### src/rtl/sum_bcd_display_if.sv
`default_nettype none
// ============================================================================
// Module   : sum_bcd_display_if
// Purpose  : Request/result bundle between the adder datapath and the
//            BCD / 7-segment display converter.
// Revision : 1.0  initial release
// ============================================================================
interface sum_bcd_display_if #(
  parameter int WIDTH  = 9,
  parameter int DIGITS = 3
);
  logic [WIDTH-1:0]    data_in;
  logic                valid_in;
  logic                ready_out;
  logic                busy;
  logic [4*DIGITS-1:0] bcd_out;
  logic [7*DIGITS-1:0] seg_out;
  logic                valid_out;

  // Upstream producer side
  modport master (
    output data_in, valid_in,
    input  ready_out, busy, bcd_out, seg_out, valid_out
  );

  // Converter side
  modport slave (
    input  data_in, valid_in,
    output ready_out, busy, bcd_out, seg_out, valid_out
  );
endinterface
`default_nettype wire

### src/rtl/sum_bcd_display.sv
`default_nettype none
// ============================================================================
// Module   : sum_bcd_display
// Purpose  : Iterative double-dabble conversion of the registered adder
//            result to BCD, with active-low 7-segment decode and optional
//            leading-zero blanking.
// Revision : 1.0  initial release
// ============================================================================
module sum_bcd_display #(
  parameter int WIDTH         = 9,
  parameter int DIGITS        = 3,
  parameter bit BLANK_LEADING = 1'b0
) (
  input  wire logic         clock,
  input  wire logic         reset,
  sum_bcd_display_if.slave  bus
);

  localparam int SR_W  = 4*DIGITS + WIDTH;
  localparam int CNT_W = $clog2(WIDTH + 1);

  typedef enum logic [1:0] {IDLE = 2'd0, SHIFT = 2'd1, DONE = 2'd2} state_t;

  // Segment pattern {g,f,e,d,c,b,a}, active-low
  function automatic logic [6:0] seg7(input logic [3:0] d);
    case (d)
      4'd0:    seg7 = 7'b1000000;
      4'd1:    seg7 = 7'b1111001;
      4'd2:    seg7 = 7'b0100100;
      4'd3:    seg7 = 7'b0110000;
      4'd4:    seg7 = 7'b0011001;
      4'd5:    seg7 = 7'b0010010;
      4'd6:    seg7 = 7'b0000010;
      4'd7:    seg7 = 7'b1111000;
      4'd8:    seg7 = 7'b0000000;
      4'd9:    seg7 = 7'b0010000;
      default: seg7 = 7'b1111111;
    endcase
  endfunction

  // Full display word; zeros above the first non-zero digit are blanked
  // when enabled, digit 0 always shows.
  function automatic logic [7*DIGITS-1:0] encode_all(input logic [4*DIGITS-1:0] b);
    logic lead;
    logic [3:0] d;
    encode_all = '0;
    lead = 1'b1;
    for (int i = DIGITS - 1; i >= 0; i--) begin
      d = b[4*i +: 4];
      if (BLANK_LEADING && lead && (d == 4'd0) && (i != 0)) begin
        encode_all[7*i +: 7] = 7'b1111111;
      end else begin
        encode_all[7*i +: 7] = seg7(d);
        lead = 1'b0;
      end
    end
  endfunction

  localparam logic [7*DIGITS-1:0] SEG_RESET = encode_all('0);

  state_t              state, state_next;
  logic [SR_W-1:0]     sr;        // {scratch BCD digits, binary remainder}
  logic [SR_W-1:0]     sr_corr;
  logic [CNT_W-1:0]    cnt;
  logic [4*DIGITS-1:0] bcd_q;
  logic [7*DIGITS-1:0] seg_q;
  logic                valid_q;

  // State register
  always_ff @(posedge clock or negedge reset) begin
    if (!reset) state <= IDLE;
    else        state <= state_next;
  end

  // Next-state logic
  always_comb begin
    state_next = state;
    case (state)
      IDLE:    if (bus.valid_in) state_next = SHIFT;
      SHIFT:   if (cnt == CNT_W'(1)) state_next = DONE;
      DONE:    state_next = IDLE;
      default: state_next = IDLE;
    endcase
  end

  // Add-3 correction of every scratch digit that is 5 or more
  always_comb begin
    sr_corr = sr;
    for (int i = 0; i < DIGITS; i++) begin
      if (sr[WIDTH + 4*i +: 4] >= 4'd5)
        sr_corr[WIDTH + 4*i +: 4] = sr[WIDTH + 4*i +: 4] + 4'd3;
    end
  end

  // Conversion datapath: load on acceptance, correct-then-shift while busy
  always_ff @(posedge clock or negedge reset) begin
    if (!reset) begin
      sr  <= '0;
      cnt <= '0;
    end else if (state == IDLE && bus.valid_in) begin
      sr  <= {{(4*DIGITS){1'b0}}, bus.data_in};
      cnt <= CNT_W'(WIDTH);
    end else if (state == SHIFT) begin
      sr  <= sr_corr << 1;
      cnt <= cnt - 1'b1;
    end
  end

  // Result registers, updated and flagged only in DONE
  always_ff @(posedge clock or negedge reset) begin
    if (!reset) begin
      bcd_q   <= '0;
      seg_q   <= SEG_RESET;
      valid_q <= 1'b0;
    end else begin
      valid_q <= (state == DONE);
      if (state == DONE) begin
        bcd_q <= sr[SR_W-1:WIDTH];
        seg_q <= encode_all(sr[SR_W-1:WIDTH]);
      end
    end
  end

  assign bus.ready_out = (state == IDLE);
  assign bus.busy      = (state != IDLE);
  assign bus.bcd_out   = bcd_q;
  assign bus.seg_out   = seg_q;
  assign bus.valid_out = valid_q;

endmodule
`default_nettype wire

### src/flat_wrapper.sv
// flat-port wrapper written by rule: the top's interface ports become plain ports
module sum_bcd_display_flat 
#(
  parameter int WIDTH         = 9,
  parameter int DIGITS        = 3,
  parameter bit BLANK_LEADING = 1'b0
)
  (clock, reset, bus_data_in, bus_valid_in, bus_ready_out, bus_busy, bus_bcd_out, bus_seg_out, bus_valid_out);
  sum_bcd_display_if #(.WIDTH(WIDTH), .DIGITS(DIGITS)) bus_i ();
  input  wire logic clock;
  input  wire logic reset;
  input wire logic [$bits(bus_i.data_in)-1:0] bus_data_in;
  input wire logic [$bits(bus_i.valid_in)-1:0] bus_valid_in;
  output wire logic [$bits(bus_i.ready_out)-1:0] bus_ready_out;
  output wire logic [$bits(bus_i.busy)-1:0] bus_busy;
  output wire logic [$bits(bus_i.bcd_out)-1:0] bus_bcd_out;
  output wire logic [$bits(bus_i.seg_out)-1:0] bus_seg_out;
  output wire logic [$bits(bus_i.valid_out)-1:0] bus_valid_out;
  assign bus_i.data_in = bus_data_in;
  assign bus_i.valid_in = bus_valid_in;
  assign bus_ready_out = bus_i.ready_out;
  assign bus_busy = bus_i.busy;
  assign bus_bcd_out = bus_i.bcd_out;
  assign bus_seg_out = bus_i.seg_out;
  assign bus_valid_out = bus_i.valid_out;
  sum_bcd_display #(.WIDTH(WIDTH), .DIGITS(DIGITS), .BLANK_LEADING(BLANK_LEADING)) u_core (.clock(clock), .reset(reset), .bus(bus_i));
endmodule
### config.mk
export PLATFORM = asap7
export DESIGN_NAME = sum_bcd_display_flat
export DESIGN_NICKNAME = d
export VERILOG_FILES = /design/src/rtl/sum_bcd_display_if.sv /design/src/rtl/sum_bcd_display.sv /design/src/flat_wrapper.sv
export SDC_FILE = /design/constraint.sdc
export NUM_CORES = 1
export LEC_CHECK = 0
export ABC_CLOCK_PERIOD_IN_PS = 183
export BUFFER_PORTS_ARGS = -buffer_cell BUFx2_ASAP7_75t_R
export CORE_ASPECT_RATIO = 0.9
export CORE_UTILIZATION = 58
export CORNER = BC
export CTS_CLUSTER_DIAMETER = 5
export DETAILED_ROUTE_END_ITERATION = 10
export PLACE_DENSITY = 0.81
export SYNTH_ARGS = -nofsm -noshare
export SYNTH_HDL_FRONTEND = slang
export SYNTH_SLANG_ARGS = --single-unit
### constraint.sdc
# times in ps, capacitances in fF
create_clock -name clock -period 183 [get_ports clock]
set_clock_uncertainty 5 [all_clocks]
set_input_delay 18.3 -clock clock [delete_from_list [all_inputs] [get_ports clock]]
set_output_delay 18.3 -clock clock [all_outputs]
set_load 0.5 [all_outputs]
==> metrics.csv, run 1 <==
stage;metric;value;unit
status;status;complete, but fails checks;
status;violations;setup timing;
routing;wl;924;µm
logic_synthesis;synth.ff_latch_count;61;
worst_setup_path;required;210;ps
placed_design;place_hpwl;646;µm
sta;fin_crit_sh;100;%
floorplan;die_area;125;µm²
routing;drt_iter0_drc;80;
floorplan;fp.dieW;11.7;µm
cells_and_area;fin_nets;484;
routing;num_vias;3584;
clock_tree;clk_path_buf_depth;2;
clock_tree;clk_latency;44;ps
routing;drc;0;
clock_tree;cts-buffers-inserted;9;
clock_tree;cts_tree;built;
floorplan;num_rows;31;
floorplan;initial_utilization;60.9;%
cells_and_area;diodes;0;
sta;setup_viol;1;
clock_tree;cts-root-buf;BUFx2;
worst_setup_path;slowest_stage;DFFASRHQNx1;
logic_synthesis;synth_cells;337;
sta;max_freq;5.45;GHz
logic_synthesis;yosys_warnings;1;
clock_tree;clk_pin_slew;23;ps
worst_setup_path;cp_top_family;flip-flops;
cells_and_area;drive_gt1_share;35.6;%
worst_setup_path;endpoint_kind;flip-flop;
routing;first_pass_iters;6;
sta;tightestPinTransition;76.2;ps
worst_setup_path;worstReg2RegStart;u_core.state[1];
logic_synthesis;ys_seq_area_share;47.2;%
cells_and_area;mostFrequentLayoutCells;74 x BUFx2, 61 x DFFASRHQNx1, 61 x TIEHIx1;
cells_and_area;syn_to_final_growth;21.3;%
worst_setup_path;arrival;211;ps
sta;rsz0062_at_grt;yes;
global_routing;grt_pass1_vias;3250;
power;powerDensity;47200;mW/mm²
cells_and_area;layout_commonest_cell;BUFx2;
worst_setup_path;startpoint;u_core.state[1];
worst_setup_path;cp-start-kind;flip-flop;
sta;period_minus_slack;184;ps
clock_tree;htree_num_levels;3;
placed_design;pre_cts_ws;-1.07;ps
logic_synthesis;async_flop_share;100;%
global_routing;grt_max_degree;31;
clock_tree;cts.sinks;61;
cells_and_area;postLayoutCellArea;59.4;µm²
logic_synthesis;yosys_most_used_dff;DFFASRHQNx1;
routing;antenna_left;0;
sta;drv_slew;0;
floorplan;io_pins;48;
placed_design;place_area;55.9;µm²
sta;finalHoldViolCount;0;
placed_design;gp_congestion;0.541;
sta;setup_slack;-0.578;ps
power;cellLeakagePower;29.2;nW
routing;wire_per_inst;1.71;µm
worst_setup_path;worstSetupPathType;reg -> reg;
global_routing;track_usage;9.39;%
routing;via_per_inst;6.65;
worst_setup_path;path_buf_inv;2;
global_routing;grt_pass1_wl;1.51;mm
power;ir_drop;12.3;mV
global_routing;grt_overflow;0;
sta;slew_headroom;76.2;%
worst_setup_path;crit_path_frequent_cell;BUFx3;
worst_setup_path;critical_path_peak_fanout;17;
floorplan;core_area;80.5;µm²
logic_synthesis;syn_avg_cell_area;0.145;µm²
logic_synthesis;yosysUniqueCellTypes;39;
logic_synthesis;synthesis.area;49.0;µm²
placed_design;io_buffers;47;
worst_setup_path;crit_chain;BUFx3 > BUFx3 > AND3x4 > AO21x2 > NOR2x1 > AO221x1;
worst_setup_path;crit_path_max_incr_delay;52;ps
run;max_cap_viol_count;0;
min_path;hold_path_class;in -> async;
floorplan;die_y;10.7;µm
[per-stage QoR]
| stage | instances | util, % | hold WS [ps] | setup TNS [ps] | total power [mW] |
|---|---|---|---|---|---|
| 2_1_floorplan | 397 | - | -12.5 | 0 | 2.18 |
| 3_3_place_gp | 501 | 69.5 | 28.2 | 0 | 2.39 |
| 3_5_place_dp | 501 | 69.5 | 28.7 | -1.48 | 2.41 |
| 4_1_cts | 534 | 73.2 | 2.13 | -2.63 | 2.79 |
| 5_1_grt | 539 | 73.9 | 0.593 | -8.07 | 2.91 |
| 6_report | 539 | 73.9 | 2.90 | -0.578 | 2.81 |
[metal layers]
metal  share of wire, %  wire, µm  global-route usage, %  up-vias
M1                    -         -                      -     1346
M2                   35       327                   22.9     1941
M3                   48       443                   17.5      269
M4                   14       132                   3.25       28
M5                  2.2        20                   2.57        0
M6                    0         0                      0        0
M7                    0         0                      0        -
[what timing repair did]
item | CTS | global route
cloned | 0 | 2
pin swaps | 0 | 2
setup buffers | 1 | 3
endpoints found under the hold margin | 34 | 0
hold buffers | 16 | 0
setup endpoints to repair | 8 | 8
gates resized for setup | 2 | 4
[kinds of logic after synthesis]
kind of cell,after synthesis,share of synthesized area [%]
xor gates and xnor gates,5,1.67
other,1,0.0893
and+or+nand+nor,63,12.7
buffers and inverters,85,11.4
DFF,61,47.2
AOI/OAI and AO/OA,122,27.0
[registers in the layout, summed over array words and instances, names as in the netlist]
register              flops
u_core.bus.bcd_out       12
u_core.bus.seg_out       21
u_core.sr                21
u_core.bus.valid_out      1
u_core.cnt                4
u_core.state              2
[worst paths after layout]
kind | end | slack [ps] | depth (start not counted)
setup reg to reg | u_core.sr[8] | -0.6 | 6
min in group clock | u_core.sr[4] | 3 | 4
max in group asynchronous | u_core.bus.seg_out[4] | 111 | 5
setup / recovery | u_core.sr[8] | -0.6 | 6
hold / removal | u_core.bus.seg_out[20] | 3 | 4
hold reg to reg | u_core.bus.seg_out[0] | 34 | 1
[cell type report]
| type | instances | area (µm²) |
|---|---|---|
| repair buffers | 88 | 7.03 |
| well taps | 62 | 1.81 |
| fillers | 430 | 21.0 |
| flip-flops and latches | 61 | 23.1 |
| tie cells | 61 | 2.67 |
| repair inverters | 1 | 0.0583 |
| clock inverters | 2 | 0.146 |
| inverters | 60 | 2.81 |
| multi-input cells | 190 | 20.2 |
| clock buffers | 14 | 1.55 |
[worst reg2reg max path, stage delays in order (launching register included)]
cell	delay [ps]
DFFASRHQNx1	52
BUFx3	22
BUFx3	15
AND3x4	25
AO21x2	28
NOR2x1	9
AO221x1	15
[power breakdown]
part           internal (mW)  switching, mW  total, mW
Clock                  0.200          0.182      0.382
Sequential             0.788          0.197      0.984
Combinational          0.760          0.679       1.44
Total                   1.75           1.06       2.81
[synthesized netlist by cell type (2+ instances only)]
cell	n	area, µm²
AND2x2	7	0.612
AND3x1	9	0.787
AND4x1	4	0.408
AO21x1	36	3.15
AO21x2	5	0.510
AO221x1	5	0.729
AO32x1	12	1.40
AOI21x1	12	1.40
AOI22x1	9	1.31
BUFx12f	2	0.525
BUFx2	5	0.365
BUFx3	12	1.05
BUFx6f	5	0.729
DFFASRHQNx1	61	23.1
INVx1	57	2.49
INVx3	2	0.146
NAND2x1	12	1.05
NAND2x2	2	0.292
NOR2x1	5	0.437
OA211x2	7	0.816
OA21x2	25	2.55
OAI21x1	9	1.05
OR2x2	5	0.437
OR3x1	10	0.875
OR3x4	2	0.262
XNOR2x2	4	0.642
(Power assumes the default switching activity.)
==> run 2, diff against run 1 <==
- CORE_MARGIN: unset -> 1
- CORE_UTILIZATION: 58 -> 55
- PLACE_DENSITY: 0.81 -> 0.78
==> metrics.csv, run 2 (synthesized netlist as in run 1, its figures left out) <==
stage;metric;value;unit;change
clock_tree;clk_pin_slew;22;ps;about the same
clock_tree;cts_tree;built;;
sta;drv_slew;0;;unchanged
worst_setup_path;arrival;207;ps;-4 ps
worst_setup_path;slowest_stage;DFFASRHQNx1;;
sta;setup_tns;0;ps;+0.578 ps
clock_tree;clk_path_buf_depth;2;;unchanged
cells_and_area;drive_gt1_share;36.3;%;+0.67 points
floorplan;io_pins;48;;unchanged
routing;antenna_left;0;;unchanged
placed_design;io_buffers;47;;unchanged
clock_tree;cts-buffers-inserted;9;;unchanged
worst_setup_path;rr_worst_depth;6;;unchanged
worst_setup_path;crit_cells;6;;unchanged
cells_and_area;layout_commonest_cell;BUFx2;;
clock_tree;clk_latency;45;ps;about the same
global_routing;grt_pass1_wl;1.51;mm;-0.13%
worst_setup_path;crit_path_max_incr_delay;48;ps;-4 ps
routing;drc;0;;unchanged
floorplan;core_area;85.4;µm²;+6.1%
routing;num_vias;3599;;+0.42%
sta;rsz0062_at_grt;no;;
cells_and_area;fin_nets;489;;+1.0%
power;cellLeakagePower;29.1;nW;-0.17%
routing;wl;932;µm;+0.87%
clock_tree;htree_num_levels;3;;unchanged
min_path;hold_path_class;in -> reg;;
cells_and_area;syn_to_final_growth;21.9;%;
worst_setup_path;critical_path_peak_fanout;23;;+6
placed_design;place_hpwl;686;µm;+6.3%
sta;slew_headroom;79.9;%;+3.7 points
worst_setup_path;path_buf_inv;3;;+1
status;status;finished, final reports clean;;
run;max_cap_viol_count;0;;unchanged
routing;wire_per_inst;1.71;µm;-0.43%
power;powerDensity;46900;mW/mm²;-0.55%
global_routing;grt_max_degree;24;;-23%
cells_and_area;diodes;0;;unchanged
sta;tightestPinTransition;64.4;ps;-11.8 ps
worst_setup_path;worstSetupPathType;reg -> reg;;
power;ir_drop;12.8;mV;+3.4%
placed_design;gp_congestion;0.548;;+1.3%
floorplan;initial_utilization;57.4;%;-3.5 points
worst_setup_path;endpoint_kind;flip-flop;;
floorplan;num_rows;32;;+3.2%
sta;setup_viol;0;;-1
routing;drt_iter0_drc;151;;+89%
worst_setup_path;required;211;ps;about the same
worst_setup_path;cp-start-kind;flip-flop;;
routing;first_pass_iters;4;;-2
cells_and_area;fillers;454;;+5.6%
floorplan;fp.dieW;11.9;µm;+2.2%
sta;period_minus_slack;179;ps;-4.59 ps
clock_tree;cts-root-buf;BUFx2;;
sta;fin_crit_sh;97.8;%;-2.5 points
global_routing;grt_pass1_vias;3160;;-2.8%
worst_setup_path;cp_top_family;flip-flops;;
global_routing;grt_overflow;0;;unchanged
min_path;hold_path_depth;4;;
global_routing;track_usage;8.88;%;-0.51 points
sta;max_freq;5.59;GHz;+2.6%
sta;finalHoldViolCount;0;;unchanged
cells_and_area;final_core_util;69.9;%;-4.0 points
routing;via_per_inst;6.59;;-0.87%
worst_setup_path;crit_chain;BUFx3 > INVx3 > NAND2x2 > BUFx6f > AO221x1 > OA21x2;;
cells_and_area;mostFrequentLayoutCells;79 x BUFx2, 61 x DFFASRHQNx1, 61 x TIEHIx1;;
floorplan;die_area;131;µm²;+4.5%
clock_tree;cts.sinks;61;;unchanged
floorplan;die_y;11.0;µm;+2.2%
[run 2: cell count changes in the layout (fill, tap and decap cells not counted)]
| cell | change |
|---|---|
| BUFx3 | +4 |
| INVx4 | +1 |
| INVx5 | -1 |
| INVx2 | -1 |
| BUFx2 | +5 |
| BUFx8 | -1 |
| BUFx6f | -1 |
| BUFx4f | -1 |
[run 2: cell type report]
class,instances,area (µm²),share of cell area [%]
tap,64,1.87,3.13
multi-input combinational,190,20.2,33.9
inverter,60,2.78,4.67
sequential,61,23.1,38.7
timing repair buffer,94,7.41,12.4
clock buffer,14,1.44,2.42
tie,61,2.67,4.47
clock inverter,2,0.160,0.269
[run 2: worst paths after layout]
check                                            from               endpoint  slack, ps
worst max-delay path                  u_core.state[1]  u_core.bus.seg_out[1]          4
worst min-delay path                   bus_data_in[3]           u_core.sr[3]          4
worst max register to register        u_core.state[1]  u_core.bus.seg_out[1]          4
worst min register to register  u_core.bus.seg_out[3]  u_core.bus.seg_out[3]         34
max in group asynchronous                       reset  u_core.bus.seg_out[6]        111
min in group asynchronous                       reset  u_core.bus.bcd_out[8]         11
[run 2: tightest hold or removal path, delay by kind of cell]
kind | cells | cell delay, ps
compound gates | 2 | 27
buf+inv | 2 | 22
[run 2: per-layer routing]
metal  share of wire, %  GRT usage (%)  wire length, µm  up-vias
M7                    0              0                0        -
M5                  2.0           2.23               19        0
M2                   36           21.7              336     1982
M4                   13           3.40              117       29
M1                    -              -                -     1356
M3                   49           16.7              459      232
M6                    0              0                0        0
[run 2: repair_timing]
| item | 4_1_cts | 5_1_grt |
|---|---|---|
| setup buffers | 2 | 2 |
| pin swaps | 0 | 1 |
| setup endpoints to repair | 2 | 1 |
| hold buffers | 15 | 6 |
| gates resized for setup | 0 | 0 |
| endpoints found under the hold margin | 24 | 6 |
| gates cloned | 0 | 0 |
[run 2: power breakdown]
group / switching [mW] / internal (mW)
logic: 0.663 / 0.763
registers: 0.218 / 0.788
clock network: 0.188 / 0.183
[run 2: stage by stage]
stage / instance area (µm²) / power (mW) / cells / hold WS (ps) / worst slack (ps)
2_1_floorplan: 51.6 / 2.18 / 397 / -12.5 / 26.9
3_3_place_gp: 56.2 / 2.40 / 505 / 23.9 / 10.3
3_5_place_dp: 56.2 / 2.42 / 505 / 24.2 / 5.86
4_1_cts: 59.1 / 2.79 / 538 / 0.726 / 4.54
5_1_grt: 59.7 / 2.90 / 546 / 2.12 / 0.0876
6_report: 59.7 / 2.80 / 546 / 3.66 / 4.02
==> run 3, diff against run 2 <==
- ABC_AREA: unset -> 1
==> metrics.csv, run 3 <==
stage;metric;value;unit;change
logic_synthesis;synth_cells;352;;+4.5%
cells_and_area;fin_nets;518;;+5.9%
sta;setup_tns;0;ps;unchanged
sta;setup_slack;8.66;ps;+4.64 ps
power;swShare;44.0;%;+5.9 points
cells_and_area;mostFrequentLayoutCells;90 x BUFx2, 65 x INVx1, 61 x DFFASRHQNx1, 61 x TIEHIx1, 34 x NOR2x1;;
placed_design;place_hpwl;655;µm;-4.5%
logic_synthesis;ys_seq_area_share;46.2;%;-1.0 points
logic_synthesis;async_flop_share;100;%;unchanged
worst_setup_path;worstSetupPathType;reg -> out;;
logic_synthesis;synthAdderAreaFrac;0.524;%;+0.52 points
cells_and_area;final_core_util;69.7;%;-0.25 points
logic_synthesis;yosys_most_used_dff;DFFASRHQNx1;;
power;cellLeakagePower;28.8;nW;-1.1%
sta;finalHoldViolCount;0;;unchanged
sta;slew_headroom;75.7;%;-4.1 points
worst_setup_path;arrival;151;ps;-56 ps
floorplan;die_y;11.1;µm;+0.92%
logic_synthesis;synth.ff_latch_count;61;;unchanged
logic_synthesis;synth_comb_area_leader;compound AO/OA/AOI/OAI gates;;
sta;setup_viol;0;;unchanged
worst_setup_path;required;160;ps;-51 ps
clock_tree;cts_resized;0;;unchanged
sta;period_minus_slack;174;ps;-4.64 ps
logic_synthesis;yosys.area_share.simple;17.8;%;+5.2 points
clock_tree;htree_num_levels;3;;unchanged
global_routing;grt_pass1_wl;1.50;mm;-0.46%
logic_synthesis;synth.most_common_cell;INVx1;;
placed_design;gp_congestion;0.548;;+0.16%
logic_synthesis;syn_avg_cell_area;0.142;µm²;-2.1%
floorplan;io_pins;48;;unchanged
cells_and_area;syn_to_final_growth;23.8;%;
status;status;finished, final reports clean;;
worst_setup_path;endpoint_kind;output port;;
logic_synthesis;synth-compound-area-share;23.3;%;-3.7 points
clock_tree;cts.sinks;61;;unchanged
clock_tree;cts_tree;built;;
power;p_int;1.65;mW;-4.7%
clock_tree;cts-root-buf;BUFx2;;
routing;drt_iter0_drc;68;;-55%
power;ir_drop;12.8;mV;+0.20%
sta;max_freq;5.74;GHz;+2.7%
logic_synthesis;yosys_warnings;1;;unchanged
sta;drv_slew;0;;unchanged
sta;tightestPinTransition;77.6;ps;+13.2 ps
worst_setup_path;path_buf_inv;3;;unchanged
global_routing;track_usage;8.64;%;-0.24 points
routing;first_pass_iters;3;;-1
logic_synthesis;synthTopCellsByArea;DFFASRHQNx1 46%, OAI21x1 6.8%, NOR2x1 5.9%, INVx1 5.7%, AOI22x1 5.5%;;
floorplan;num_rows;33;;+3.1%
logic_synthesis;synthXorXnorAreaFrac;1.28;%;-0.39 points
logic_synthesis;synth_top_cell_by_area;DFFASRHQNx1;;
global_routing;grt_max_degree;24;;unchanged
cells_and_area;drive_gt1_share;29.2;%;-7.1 points
logic_synthesis;synth_common_cells;65 x INVx1, 61 x DFFASRHQNx1, 34 x NOR2x1;;
floorplan;core_area;89.0;µm²;+4.3%
power;p_switching;1.30;mW;+22%
floorplan;die_area;133;µm²;+1.9%
cells_and_area;fillers;459;;+1.1%
worst_setup_path;slowest_stage;DFFASRHQNx1;;
floorplan;fp.dieW;12.1;µm;+0.94%
worst_setup_path;crit_path_max_incr_delay;46;ps;-3 ps
power;powerDensity;47600;mW/mm²;+1.4%
logic_synthesis;synth_top_area_share;46.2;%;-1.0 points
routing;via_per_inst;6.04;;-8.4%
global_routing;grt_overflow;0;;unchanged
clock_tree;cts-buffers-inserted;9;;unchanged
power;power;2.95;mW;+5.4%
routing;wl;894;µm;-4.1%
cells_and_area;diodes;0;;unchanged
placed_design;io_buffers;47;;unchanged
run;max_cap_viol_count;0;;unchanged
global_routing;grt_pass1_vias;3283;;+3.9%
placed_design;pre_cts_ws;19.5;ps;+13.7 ps
cells_and_area;layout_commonest_cell;BUFx2;;
logic_synthesis;yosysUniqueCellTypes;28;;-28%
floorplan;initial_utilization;56.3;%;-1.1 points
routing;antenna_left;0;;unchanged
worst_setup_path;cp_top_family;flip-flops;;
routing;drc;0;;unchanged
worst_setup_path;crit_chain;BUFx3 > AND2x2 > INVx1 > BUFx2;;
logic_synthesis;synthesis.area;50.1;µm²;+2.3%
routing;wire_per_inst;1.55;µm;-9.2%
worst_setup_path;critical_path_peak_fanout;7;;-70%
power;pwr-share-comb;55.8;%;+4.9 points
min_path;hold_path_class;in -> async;;
power;p_seq_share;33.4;%;-2.5 points
clock_tree;clk_latency;45;ps;about the same
worst_setup_path;cp-start-kind;flip-flop;;
sta;holdWs;1.03;ps;-2.63 ps
clock_tree;clk_pin_slew;23;ps;about the same
clock_tree;clk_path_buf_depth;2;;unchanged
routing;num_vias;3485;;-3.2%
sta;fin_crit_sh;95.3;%;-2.5 points
power;clkPwrFrac;10.8;%;-2.4 points
## run 3: final timing paths
check                                start               endpoint  slack (ps)  cells after the start
setup / recovery           u_core.state[0]               bus_busy           9                      4
hold / removal                       reset  u_core.bus.seg_out[6]           1                      4
setup reg to reg           u_core.state[1]           u_core.sr[1]          13                      7
hold reg to reg               u_core.sr[2]           u_core.sr[2]          34                      1
max in group asynchronous            reset          u_core.sr[16]         112                      5
min in group clock            bus_valid_in          u_core.cnt[3]           5                      4
## run 3: per-stage QoR
stage,instances,area [µm²]
after global routing,577,62.0
after CTS,574,61.8
after detailed placement,527,58.1
after floorplan,412,52.7
final,577,62.0
after global placement,527,58.1
## run 3: power groups by stage
stage	registers, mW	clock network, mW	logic, mW
floorplan	0.928	0	1.37
finish	0.986	0.320	1.65
global placement	1.00	0	1.58
global route	1.00	0.339	1.73
detailed placement	1.01	0	1.59
CTS	0.987	0.323	1.64
## run 3: layout make-up
cell class	count	area, µm²	area share, %
Tap cell	66	1.92	3.10
Timing Repair Buffer	105	8.27	13.3
Sequential cell	61	23.1	37.3
Multi-Input combinational cell	199	21.5	34.7
Tie cell	61	2.67	4.30
Clock inverter	3	0.233	0.376
Inverter	69	3.13	5.06
Clock buffer	13	1.15	1.86
## run 3: worst reg2reg max path, stage delays in order, from the launching register on
cell and delay, ps:
DFFASRHQNx1 45, BUFx3 18, INVx2 11, NOR2x2 21, BUFx3 25, AOI22x1 13
BUFx2 16, OAI21x1 5
## run 3: kinds of logic after synthesis
group	after synthesis
buffers and inverters	91
adders and majority gates	2
and+or+nand+nor	94
AOI/OAI and AO/OA	99
DFF	61
xor gates and xnor gates	4
other	1
## run 3: what timing repair did
| action | in CTS | in global routing |
|---|---|---|
| setup endpoints to repair | 1 | 2 |
| hold buffers | 30 | 2 |
| setup buffers | 1 | 1 |
| endpoints found under the hold margin | 37 | 2 |
## run 3: layer usage
layer	wire, µm	global-route usage (%)	up-vias	part of all wire [%]
M7	0	0	-	0
M6	0	0	0	0
M5	29	2.59	0	3.2
M4	85	3.01	34	9.5
M3	442	17.1	199	49
M2	336	19.8	1893	38
M1	-	-	1359	-
